===== config.mk =====
export PLATFORM = asap7
export DESIGN_NAME = inv_elastic_pipe
export DESIGN_NICKNAME = d
export VERILOG_FILES = /design/src/rtl/inv_pipe_pkg.sv /design/src/rtl/inv_pipe_stage.sv /design/src/rtl/inv_elastic_pipe.sv
export SDC_FILE = /design/constraint.sdc
export NUM_CORES = 1
export LEC_CHECK = 0
export BUFFER_PORTS_ARGS = -buffer_cell BUFx2_ASAP7_75t_R
export CORE_MARGIN = 2.5
export CORE_UTILIZATION = 40
export CORNER = BC
export CTS_CLUSTER_DIAMETER = 40
export CTS_CLUSTER_SIZE = 20
export DETAILED_ROUTE_END_ITERATION = 6
export GPL_TIMING_DRIVEN = 1
export MAX_ROUTING_LAYER = M5
export PLACE_DENSITY = 0.66
export SLEW_MARGIN = 30
export SYNTH_ARGS = -nofsm -noshare
export SYNTH_HDL_FRONTEND = slang
export SYNTH_SLANG_ARGS = --single-unit

===== constraint.sdc =====
# times in ps, capacitances in fF
create_clock -name clk -period 200 [get_ports clk]
set_input_delay 30 -clock clk [delete_from_list [all_inputs] [get_ports clk]]
set_output_delay 30 -clock clk [all_outputs]
set_load 1 [all_outputs]

===== src/rtl/inv_pipe_pkg.sv =====
// rtl/inv_pipe_pkg.sv - shared helpers for the invertible-pin elastic pipeline
package inv_pipe_pkg;

    // Width of a counter able to hold 0..depth inclusive.
    function automatic int occ_w(input int depth);
        return $clog2(depth + 1);
    endfunction

endpackage


===== src/rtl/inv_pipe_stage.sv =====
// rtl/inv_pipe_stage.sv - one valid/data register of the elastic pipeline
module inv_pipe_stage #(
    parameter int WIDTH = 8
) (
    input  logic             clk,
    input  logic             rst,
    input  logic             load,
    input  logic             clear,
    input  logic [WIDTH-1:0] d,
    output logic             vld,
    output logic [WIDTH-1:0] dat
);

    logic             vld_q, vld_d;
    logic [WIDTH-1:0] dat_q, dat_d;

    // A load beats a clear: the stage hands its word on and takes a new one.
    always_comb begin
        vld_d = vld_q;
        dat_d = dat_q;
        if (load) begin
            vld_d = 1'b1;
            dat_d = d;
        end else if (clear) begin
            vld_d = 1'b0;
        end
    end

    always_ff @(posedge clk) begin
        if (rst) begin
            vld_q <= 1'b0;
            dat_q <= '0;
        end else begin
            vld_q <= vld_d;
            dat_q <= dat_d;
        end
    end

    assign vld = vld_q;
    assign dat = dat_q;

endmodule


===== src/rtl/inv_elastic_pipe.sv =====
// rtl/inv_elastic_pipe.sv - bubble-collapsing valid/ready pipeline with invertible pins
module inv_elastic_pipe
    import inv_pipe_pkg::*;
#(
    parameter int               WIDTH         = 8,
    parameter int               DEPTH         = 2,
    parameter logic [WIDTH-1:0] INV_IN_DATA   = '0,
    parameter logic             INV_IN_VALID  = 1'b0,
    parameter logic             INV_OUT_READY = 1'b0,
    parameter logic             INV_EN        = 1'b0
) (
    input  logic                       clk,
    input  logic                       rst,
    input  logic                       en,
    input  logic                       in_valid,
    output logic                       in_ready,
    input  logic [WIDTH-1:0]           in_data,
    output logic                       out_valid,
    input  logic                       out_ready,
    output logic [WIDTH-1:0]           out_data,
    output logic [occ_w(DEPTH)-1:0]    occupancy
);

    localparam int OCC_W = occ_w(DEPTH);

    logic             en_eff, v_eff, r_eff;
    logic [WIDTH-1:0] d_eff;

    assign d_eff  = in_data ^ INV_IN_DATA;
    assign v_eff  = in_valid ^ INV_IN_VALID;
    assign r_eff  = out_ready ^ INV_OUT_READY;
    assign en_eff = en ^ INV_EN;

    logic [DEPTH-1:0] vld;
    logic [DEPTH-1:0] adv;
    logic [DEPTH-1:0] stage_load;
    logic [WIDTH-1:0] dat      [DEPTH];
    logic [WIDTH-1:0] stage_din[DEPTH];

    logic in_xfer, out_xfer;

    // A stage advances when its successor is empty or is itself advancing,
    // so resolve from the output end backwards.
    always_comb begin
        adv = '0;
        adv[DEPTH-1] = vld[DEPTH-1] & r_eff & en_eff;
        for (int i = DEPTH - 2; i >= 0; i--) begin
            adv[i] = vld[i] & en_eff & (~vld[i+1] | adv[i+1]);
        end
    end

    assign in_ready  = en_eff & (~vld[0] | adv[0]);
    assign in_xfer   = v_eff & in_ready;
    assign out_valid = vld[DEPTH-1] & en_eff;
    assign out_xfer  = out_valid & r_eff;
    assign out_data  = dat[DEPTH-1];

    for (genvar g = 0; g < DEPTH; g++) begin : g_stage
        if (g == 0) begin : g_head
            assign stage_load[g] = in_xfer;
            assign stage_din[g]  = d_eff;
        end else begin : g_body
            assign stage_load[g] = adv[g-1];
            assign stage_din[g]  = dat[g-1];
        end

        inv_pipe_stage #(
            .WIDTH (WIDTH)
        ) u_stage (
            .clk   (clk),
            .rst   (rst),
            .load  (stage_load[g]),
            .clear (adv[g]),
            .d     (stage_din[g]),
            .vld   (vld[g]),
            .dat   (dat[g])
        );
    end

    logic [OCC_W-1:0] occ_q, occ_d;

    always_comb begin
        occ_d = occ_q;
        if (in_xfer && !out_xfer) begin
            occ_d = occ_q + OCC_W'(1);
        end else if (!in_xfer && out_xfer) begin
            occ_d = occ_q - OCC_W'(1);
        end
    end

    always_ff @(posedge clk) begin
        if (rst) begin
            occ_q <= '0;
        end else begin
            occ_q <= occ_d;
        end
    end

    assign occupancy = occ_q;

endmodule


# Word level (Yosys, flattened, before mapping)
# Index checks and enable logic that the tools add are counted.
[totals]
reg_bits = 20
input_bits = 13
out_inout_bits = 12
elab_cells = 32
[op_classes]
n_addsub = 2
n_mux = 6
n_bitwise = 12
reduce_logical = 7
[ops]
columns = ["cell", "n"]
rows = [
  ["1-bit AND", 8],
  ["2-bit nonzero test", 3],
  ["1-bit two-way mux", 4],
  ["2-bit two-way mux", 2],
  ["2-bit by 1-bit adder with 2-bit output (second input constant)", 1],
  ["1-bit logical AND", 2],
  ["1-bit logical NOT", 2],
  ["1-bit NOT", 2],
  ["1-bit OR", 2],
  ["2-bit by 1-bit subtractor with 2-bit output (second input constant)", 1],
]

# Longest topological paths before layout
# Gate-level depths: netlist of the first run.
[depth]
word_depth = 11
mapped_depth = 5
depth_no_buf = 4

# Hierarchy
# A second synthesis of the first run with hierarchy kept.
[unflattened]
hier_cells = 117
hier_area_um2 = 13.880
[modules_own_cells]
columns = ["module", "instances", "cells_each", "area_each_um2", "seq_area_each_um2"]
rows = [
  ["inv_pipe_stage", 2, 46, 5.672, 2.624],
  ["inv_elastic_pipe", 1, 25, 2.537, 0.583],
]

# Worst setup path after synthesis of the first run
# OpenSTA, ideal clock, no wires.
[synth_path]
path_type = "flip-flop to flip-flop"
start = "reg g_stage[1].u_stage.vld_q"
end = "reg g_stage[1].u_stage.dat_q[5]"
setup_time_ps = 15.2
arrival_time_ps = 147.8
required_ps = 184.8
path_slack_ps = 37.0
path_stages_with_launch = 6
path_buffers = 1
period_less_slack_ps = 163.0
cell_sequence = "DFFHQNx1 -> OAI21x1 -> NOR2x1 -> BUFx3 -> NAND2x1 -> OA211x2"
[synth_between]
elab_chain_cells = 4
word_cells_on_any_way = 5
cone_classes = "bitwise: 5"
[synth_rtl]
columns = ["element", "line", "rtl"]
rows = [
  ["start: declaration", "inv_pipe_stage.sv:14", "logic vld_q, vld_d;"],
  ["start signal: assignment", "inv_pipe_stage.sv:34", "vld_q <= vld_d;"],
  ["1-bit AND (2 in series)", "inv_elastic_pipe.sv:46", "adv[DEPTH-1] = vld[DEPTH-1] & r_eff & en_eff;"],
  ["1-bit OR *", "inv_elastic_pipe.sv:48", "adv[i] = vld[i] & en_eff & (~vld[i+1] | adv[i+1]);"],
  ["1-bit AND *", "inv_elastic_pipe.sv:48", ""],
  ["end signal: assignment", "inv_pipe_stage.sv:35", "dat_q <= dat_d;"],
  ["end: declaration", "inv_pipe_stage.sv:15", "logic [WIDTH-1:0] dat_q, dat_d;"],
]
# Every way passes the cells marked *; elsewhere a longest branch is shown, timed or not.
# A chain may end at the register's enable or synchronous reset.

# Worst setup path in the final report of the first run
[layout_path]
start = "reg g_stage[1].u_stage.vld_q"
end = "out in_ready"
[layout_between]
elab_chain_cells = 6
word_cells_on_any_way = 7
cone_classes = "bitwise: 7"
[layout_rtl]
columns = ["element", "line", "rtl"]
rows = [
  ["1-bit AND (2 in series)", "inv_elastic_pipe.sv:46", ""],
  ["1-bit OR *", "inv_elastic_pipe.sv:48", ""],
  ["1-bit AND *", "inv_elastic_pipe.sv:48", ""],
  ["1-bit OR *", "inv_elastic_pipe.sv:52", "assign in_ready = en_eff & (~vld[0] | adv[0]);"],
  ["1-bit AND *", "inv_elastic_pipe.sv:52", ""],
  ["end: declaration", "inv_elastic_pipe.sv:16", "output logic in_ready,"],
]
# Marks and branches as above.

==> results by group, run 1 <==
Status
  – Status: complete, no violations

Floorplan
  – Row cnt: 20
  – CORE AREA: 30.9 um^2
  – IO Pins: 25
  – DIE HEIGHT: 10.8 um
  – Die Wd: 10.8 um
  – DIE AREA: 116 um^2
  – Initial core utilization: 0.434

STA
  – Worst Max-Slew Pin Slew: 78.0 ps
  – Worst hold slack: 13.0 ps
  – RSZ-0062 raised after global routing: false
  – Final Hold Vio Count: 0
  – Period minus WS final: 183 ps
  – Final period utilization: 0.917
  – Setup Viol. Count Final: 0
  – Fmax: 5450 MHz
  – Setup TNS Final: 0 ps
  – PnR worst setup slack: 16.6 ps
  – Relative slew margins: 0.756
  – Final Slew Violations: 0
  – Clock Skew: 2.55 ps

Critical path
  – Flop-to-flop setup slack: 43 ps
  – Crit-path cells: OR3x2, AND2x2, BUFx2
  – WP data arrival: 153 ps
  – Slowest stage delay, CP: 54 ps
  – Crit. End Element: primary output
  – RR Startpoint: g_stage[1].u_stage.vld
  – Slowest stage cell, crit path: DFFHQNx1
  – Required time worst endpoint: 170 ps
  – Setup Crit Path Kind: register to primary output
  – Worst Setup SP: g_stage[1].u_stage.vld
  – Startpoint types: register
  – Crit-path max FO: 6

Clock tree
  – Hold buffer count at cts: 0
  – H-tree levels: 1
  – Clock buffer depth: 2
  – Clock Latency Late Sink: 35 ps
  – TritonCTS buffer count: 3
  – Number of setup buffers added after CTS: 0
  – Clk sinks: 20
  – CTS root buf: BUFx2
  – CTS clock-pin slew for the worst setup and hold paths: 26 ps
  – CTS tree: built
  – Post-CTS sizing: 0

Power and ir drop
  – Power density over the cells: 18,500 mW/mm^2
  – Lkg Pwr: 0.00970 uW
  – Peak supply drop: 0.00679 V

Final layout
  – ANT cells: 0
  – Most common cell after layout, fill and taps aside: BUFx2
  – Final nets: 136
  – Area Overhead vs Synth: 17.7%
  – Share of cells above drive strength 1: 0.443
  – Most frequent cells in the layout: 27 x BUFx2, 20 x DFFHQNx1, 16 x NAND2x1, 16 x OA211x2, 15 x INVx1

Synth
  – Cell Area, Synth: 13.4 um^2
  – Post-synthesis sequential area ratio: 0.435
  – Yosys cell types: 20
  – Syn_area_per_cell: 0.128 um^2
  – Mapped Cells: 105
  – Yosys reg bits: 20
  – Synth Warn #: 1
  – Syn nets: 118

Detailed routing
  – Length of the first detailed-routing pass in iterations: 2
  – Remaining antenna violation count after routing: 0
  – Routed vias: 916
  – DRC errors left: 0
  – Routed WL: 251 um
  – DR iter-0 viols: 16
  – Vias per cell: 5.65
  – WL per Instance: 1.55 um

Global routing
  – Pin count of the biggest net entering global routing: 21
  – First-pass GRT wire length: 399 um
  – Vias in the first global route: 886
  – Global route overflow: 0
  – GR Util All Layers: 0.0358

Placed design
  – Port bufs: 24
  – Placer Congestion: 0.491
  – Pre-CTS setup slack: 41.2 ps
  – DP Wirelength: 198 um

Hold path
  – Worst hold start: in_data[4]
  – HP Class: input port to register

Flow run
  – MaxCap Viol Count: 0
==> per-layer routing <==
metal / share of wire / track usage / routed length (um)
M2: 0.36 / 0.0493 / 91
M3: 0.41 / 0.0473 / 104
M4: 0.096 / 0.0188 / 24
M5: 0.12 / 0.0220 / 31
M6: 0 / - / 0
M7: 0 / - / 0
==> stage by stage <==
| stage | power [uW] | std cells | area (um^2) | utilization |
|---|---|---|---|---|
| 5_1_grt | 301 | 162 | 15.8 | 0.511 |
| 3_3_place_gp | 218 | 158 | 15.5 | 0.500 |
| 6_report | 293 | 162 | 15.8 | 0.511 |
| 2_1_floorplan | 208 | 105 | 13.4 | - |
| 4_1_cts | 294 | 162 | 15.8 | 0.511 |
| 3_5_place_dp | 218 | 158 | 15.5 | 0.500 |
==> flip-flops by register name, summed over array words and instances, names as in the netlist <==
register and cells:
g_stage.u_stage.dat 16, occupancy 2, g_stage.u_stage.vld 2
==> cell type report <==
class / instances / area, um^2
clock buffers: 4 / 0.335
fillers: 169 / 15.1
inverters: 15 / 0.656
multi-input cells: 58 / 5.96
flip-flops and latches: 20 / 5.83
well taps: 40 / 1.17
repair buffers: 25 / 1.84
==> Yosys cell counts, drive strengths merged <==
master	count	share of area
AOI21	1	0.0087
OAI21	2	0.017
AO21	3	0.020
OR3	3	0.021
DFFHQN	20	0.43
OR4	3	0.023
NAND2	17	0.12
AND5	1	0.0087
OA211	16	0.14
OA31	1	0.016
OA21	2	0.015
BUF	12	0.072
AND4	2	0.015
INV	15	0.049
AND2	4	0.026
NOR2	3	0.020
==> logic make-up after synthesis <==
| kind of cell | synth area share |
|---|---|
| simple gates | 0.228 |
| flops | 0.435 |
| compound gates | 0.216 |
| buf+inv | 0.121 |
==> worst paths after layout <==
kind / end / cells past startpoint
hold reg to reg: g_stage[1].u_stage.dat[2] / 2
setup reg to reg: g_stage[0].u_stage.dat[3] / 4
setup / recovery: in_ready / 3
hold / removal: g_stage[0].u_stage.dat[4] / 2
==> worst max-delay path: cells and delay by family (launching register included) <==
family,cells,cell delay [ps]
buffers and inverters,1,14
AND/OR/NAND/NOR,2,51
flip-flops,1,54
==> power by group <==
part           switching (uW)  internal (uW)
clock network            48.6           32.5
logic                    21.3           23.3
registers                6.35            161
total                    76.2            217
(Power assumes the default switching activity.)
==> run 2, diff against run 1 <==
--- a/config.mk
+++ b/config.mk
@@ -6,6 +6,7 @@
 export NUM_CORES = 1
 export LEC_CHECK = 0
 export BUFFER_PORTS_ARGS = -buffer_cell BUFx2_ASAP7_75t_R
+export CORE_ASPECT_RATIO = 0.75
 export CORE_MARGIN = 2.5
 export CORE_UTILIZATION = 40
 export CORNER = BC
@@ -15,6 +16,7 @@
 export GPL_TIMING_DRIVEN = 1
 export MAX_ROUTING_LAYER = M5
 export PLACE_DENSITY = 0.66
+export SKIP_CTS_REPAIR_TIMING = 1
 export SLEW_MARGIN = 30
 export SYNTH_ARGS = -nofsm -noshare
 export SYNTH_HDL_FRONTEND = slang
==> run 2 against run 1 <==
  * Power down 0.62%
  * Sequential share of layout area up 0.41 points
  * Non-clock buffer count unchanged
  * Setup slack better by 0.30 ps
  * Critical path depth unchanged
  * Die area up 0.52%
  * Final area down 1.1%
  * Routed wire length unchanged
  * Count of clock-buffer cells in the layout unchanged
  * Critical path type unchanged
  * Critical endpoint unchanged
==> results by group, run 2 (same netlist as run 1, synthesis figures left out) <==
Status
  – Status: complete, no violations

STA
  – Clock Skew: 2.52 ps
  – Setup Viol. Count Final: 0
  – Fmax: 5460 MHz
  – Period minus WS final: 183 ps
  – Worst Max-Slew Pin Slew: 77.9 ps
  – Final period utilization: 0.916
  – Final Slew Violations: 0
  – Setup TNS Final: 0 ps
  – RSZ-0062 raised after global routing: false
  – Final Hold Vio Count: 0
  – Relative slew margins: 0.757

Detailed routing
  – Routed WL: 251 um
  – Vias per cell: 5.66
  – Routed vias: 883
  – WL per Instance: 1.61 um
  – Wl on M2: 89 um
  – Remaining antenna violation count after routing: 0
  – DRC errors left: 0
  – Top routing layer used: M5
  – Length of the first detailed-routing pass in iterations: 3
  – M3 Wirelength: 103 um
  – DR iter-0 viols: 38
  – Detail Route M4 WL: 25 um

Final layout
  – Most frequent cells in the layout: 27 x BUFx2, 20 x DFFHQNx1, 16 x NAND2x1, 16 x OA211x2, 15 x INVx1
  – Max reg flops: 16
  – Core Util, Final: 0.512
  – Most common cell after layout, fill and taps aside: BUFx2
  – ANT cells: 0
  – Share of cells above drive strength 1: 0.443
  – Area Overhead vs Synth: 16.4%
  – Final nets: 136

Clock tree
  – H-tree levels: 1
  – CTS tree: built
  – CTS root buf: BUFx2
  – TritonCTS buffer count: 3
  – Clock Latency Late Sink: 34 ps
  – CTS clock-pin slew for the worst setup and hold paths: 25 ps
  – Clk sinks: 20
  – Clock buffer depth: 2

Placed design
  – Port bufs: 24
  – DP Wirelength: 203 um
  – Placer Congestion: 0.499

Critical path
  – WP data arrival: 153 ps
  – Required time worst endpoint: 170 ps
  – Setup Crit Path Kind: register to primary output
  – Reg2reg path depth: 4
  – Startpoint types: register
  – Crit-path max FO: 6
  – Crit. End Element: primary output

Global routing
  – Pin count of the biggest net entering global routing: 21
  – Global route overflow: 0
  – Vias in the first global route: 850
  – GR Util All Layers: 0.0356
  – First-pass GRT wire length: 401 um

Floorplan
  – IO Pins: 25
  – Row cnt: 17
  – DIE HEIGHT: 10.0 um
  – Initial core utilization: 0.440
  – CORE AREA: 30.5 um^2
  – DIE AREA: 117 um^2
  – Die Wd: 11.7 um

Flow run
  – MaxCap Viol Count: 0

Hold path
  – Hold Path Cell Cnt: 2
  – HP Class: input port to register

Power and ir drop
  – Peak supply drop: 0.00291 V
  – Lkg Pwr: 0.00970 uW
  – Power density over the cells: 18,600 mW/mm^2
run 2: through the flow:
stage	hold WS, ps	setup slack (ps)	std cells	area, um^2	total power (uW)
2_1_floorplan	35.2	37.0	105	13.4	208
3_3_place_gp	51.3	43.0	152	15.3	218
5_1_grt	11.1	10.6	156	15.6	301
4_1_cts	12.3	15.5	156	15.6	294
6_report	13.5	16.9	156	15.6	291
3_5_place_dp	51.0	39.7	152	15.3	218
run 2: where the power goes:
part | switching [uW] | leakage (uW) | internal, uW
Combinational | 21.2 | 0.00622 | 23.3
Sequential | 6.42 | 0.00326 | 161
Clock | 46.8 | 0.000217 | 32.4
Total | 74.5 | 0.00970 | 217
run 2: worst paths after layout:
check,to,slack (ps),startpoint
hold / removal,g_stage[0].u_stage.dat[6],13,in_data[6]
hold reg to reg,g_stage[1].u_stage.dat[7],52,g_stage[1].u_stage.dat[7]
setup / recovery,in_ready,17,g_stage[1].u_stage.vld
setup reg to reg,g_stage[0].u_stage.dat[4],45,g_stage[1].u_stage.vld
run 2: critical path: stages (launching register included):
cell	delay, ps
DFFHQNx1	54
OR3x2	35
AND2x2	16
BUFx2	13
run 2: routing by layer:
metal | GRT usage | up-vias
M1 | - | 379
M2 | 0.0496 | 429
M3 | 0.0475 | 54
M4 | 0.0191 | 21
M5 | 0.0199 | 0
M6 | - | 0
M7 | - | -
run 2: area by class of cell:
class	count	area, um^2
Sequential cell	20	5.83
Multi-Input combinational cell	58	5.96
Inverter	15	0.656
Clock buffer	4	0.335
Tap cell	34	0.991
Timing Repair Buffer	25	1.84
Fill cell	178	14.9
==> run 3, diff against run 2 <==
--- a/config.mk
+++ b/config.mk
@@ -8,14 +8,14 @@
 export BUFFER_PORTS_ARGS = -buffer_cell BUFx2_ASAP7_75t_R
 export CORE_ASPECT_RATIO = 0.75
 export CORE_MARGIN = 2.5
-export CORE_UTILIZATION = 40
+export CORE_UTILIZATION = 45
 export CORNER = BC
 export CTS_CLUSTER_DIAMETER = 40
 export CTS_CLUSTER_SIZE = 20
 export DETAILED_ROUTE_END_ITERATION = 6
 export GPL_TIMING_DRIVEN = 1
 export MAX_ROUTING_LAYER = M5
-export PLACE_DENSITY = 0.66
+export PLACE_DENSITY = 0.72
 export SKIP_CTS_REPAIR_TIMING = 1
 export SLEW_MARGIN = 30
 export SYNTH_ARGS = -nofsm -noshare
==> run 3 against run 2 <==
  * Power about the same
  * Via count up 3.5%
  * Clock skew up 0.36 ps
  * Sequential share of layout area down 0.069 points
  * Setup slack worse by 0.62 ps
  * Non-clock buffer count up 1
  * Global-route usage up 0.16 points
  * Final area up 0.19%
  * Fmax down 0.34%
  * Sequential power about the same
  * Combinational power up 1%
  * Highest routed layer unchanged
==> results by group, run 3 (same netlist as run 1, synthesis figures left out) <==
Status
  – Status: complete, no violations

Hold path
  – HP Class: input port to register
  – Worst hold start: in_data[4]
  – Hold Path Cell Cnt: 2
  – Hold Path End: g_stage[0].u_stage.dat[4]

Placed design
  – DP Wirelength: 196 um
  – Post-DP Area: 15.3 um^2
  – Port bufs: 24
  – Placer Congestion: 0.508

STA
  – Setup Viol. Count Final: 0
  – Period minus WS final: 184 ps
  – Relative slew margins: 0.751
  – Worst Max-Slew Pin Slew: 79.8 ps
  – Fmax: 5440 MHz
  – Clock Skew: 2.88 ps
  – Final Hold Vio Count: 0
  – Setup TNS Final: 0 ps
  – Final period utilization: 0.919
  – Final Slew Violations: 0
  – RSZ-0062 raised after global routing: false

Critical path
  – Reg2reg path depth: 4
  – RR Startpoint: g_stage[1].u_stage.vld
  – Flop-to-flop setup slack: 43 ps
  – Required time worst endpoint: 170 ps
  – Crit-path max FO: 6
  – Setup Crit Path Kind: register to primary output
  – Crit. End Element: primary output
  – FF-to-FF End: g_stage[0].u_stage.dat[6]
  – WP data arrival: 154 ps
  – Startpoint types: register

Detailed routing
  – Length of the first detailed-routing pass in iterations: 3
  – DR iter-0 viols: 25
  – DRC errors left: 0
  – Routed WL: 249 um
  – Routed vias: 914
  – WL per Instance: 1.61 um
  – Vias per cell: 5.90
  – Remaining antenna violation count after routing: 0

Floorplan
  – Row cnt: 16
  – Die Wd: 11.3 um
  – IO Pins: 25
  – Initial core utilization: 0.496
  – DIE AREA: 110 um^2
  – DIE HEIGHT: 9.73 um
  – CORE AREA: 27.1 um^2

Global routing
  – First-pass GRT wire length: 402 um
  – Global route overflow: 0
  – Pin count of the biggest net entering global routing: 21
  – GR Util All Layers: 0.0372
  – Vias in the first global route: 894

Power and ir drop
  – Power density over the cells: 18,600 mW/mm^2
  – Peak supply drop: 0.00332 V
  – Lkg Pwr: 0.00979 uW

Clock tree
  – CTS root buf: BUFx2
  – Clk sinks: 20
  – Clock buffer depth: 2
  – TritonCTS buffer count: 3
  – H-tree levels: 1
  – CTS clock-pin slew for the worst setup and hold paths: 26 ps
  – Clock Latency Late Sink: 34 ps
  – CTS tree: built

Final layout
  – FF+latch area: 5.83 um^2
  – Most common cell after layout, fill and taps aside: BUFx2
  – Final nets: 137
  – Share of cells above drive strength 1: 0.447
  – Multi-input gate area: 5.96 um^2
  – Area Overhead vs Synth: 16.6%
  – ANT cells: 0
  – Fill cell count: 158
  – Finished Cell Area: 15.6 um^2
  – Max reg flops: 16
  – Most frequent cells in the layout: 27 x BUFx2, 20 x DFFHQNx1, 16 x NAND2x1, 16 x OA211x2, 15 x INVx1

Flow run
  – MaxCap Viol Count: 0
-- run 3: area by class of cell --
class	count	area share
multi-input cells	58	0.381
well taps	32	0.0596
repair buffers	26	0.123
flip-flops and latches	20	0.373
clock buffers	4	0.0214
inverters	15	0.0419
-- run 3: metrics by stage --
stage                     hold slack, ps   util  power (uW)  worst slack, ps  cells
after floorplan                     35.2      -         208             37.0    105
after global placement              51.1  0.566         218             42.5    151
after detailed placement            51.3  0.566         219             39.4    151
after CTS                           12.9  0.578         293             16.3    155
after global routing                11.8  0.578         300             11.1    155
final                               13.1  0.578         291             16.3    155
-- run 3: how the worst max path moves through the flow --
stage                     depth (start not counted)  slack, ps                   start                   endpoint
after global routing                              3         11  g_stage[1].u_stage.vld                   in_ready
after global placement                            4         43  g_stage[1].u_stage.vld  g_stage[0].u_stage.dat[4]
final                                             3         16  g_stage[1].u_stage.vld                   in_ready
after detailed placement                          4         39  g_stage[1].u_stage.vld  g_stage[0].u_stage.dat[5]
after CTS                                         3         16  g_stage[1].u_stage.vld                   in_ready
after floorplan                                   5         37  g_stage[1].u_stage.vld  g_stage[1].u_stage.dat[5]
-- run 3: power breakdown --
group          leakage [uW]  switching, uW  internal, uW
clock network      0.000217           46.5          32.4
logic               0.00631           21.5          23.6
registers           0.00326           6.34           161
-- run 3: routing by layer --
| layer | wire length (um) | track usage | up-vias |
|---|---|---|---|
| M7 | 0 | - | - |
| M6 | 0 | - | 0 |
| M5 | 21 | 0.0164 | 0 |
| M1 | - | - | 381 |
| M2 | 88 | 0.0522 | 466 |
| M3 | 108 | 0.0491 | 45 |
| M4 | 31 | 0.0249 | 22 |
-- run 3: worst max-delay path, cell delays in order (launching register included) --
cell,delay [ps]
DFFHQNx1,54
OR3x2,35
AND2x2,16
BUFx2,13
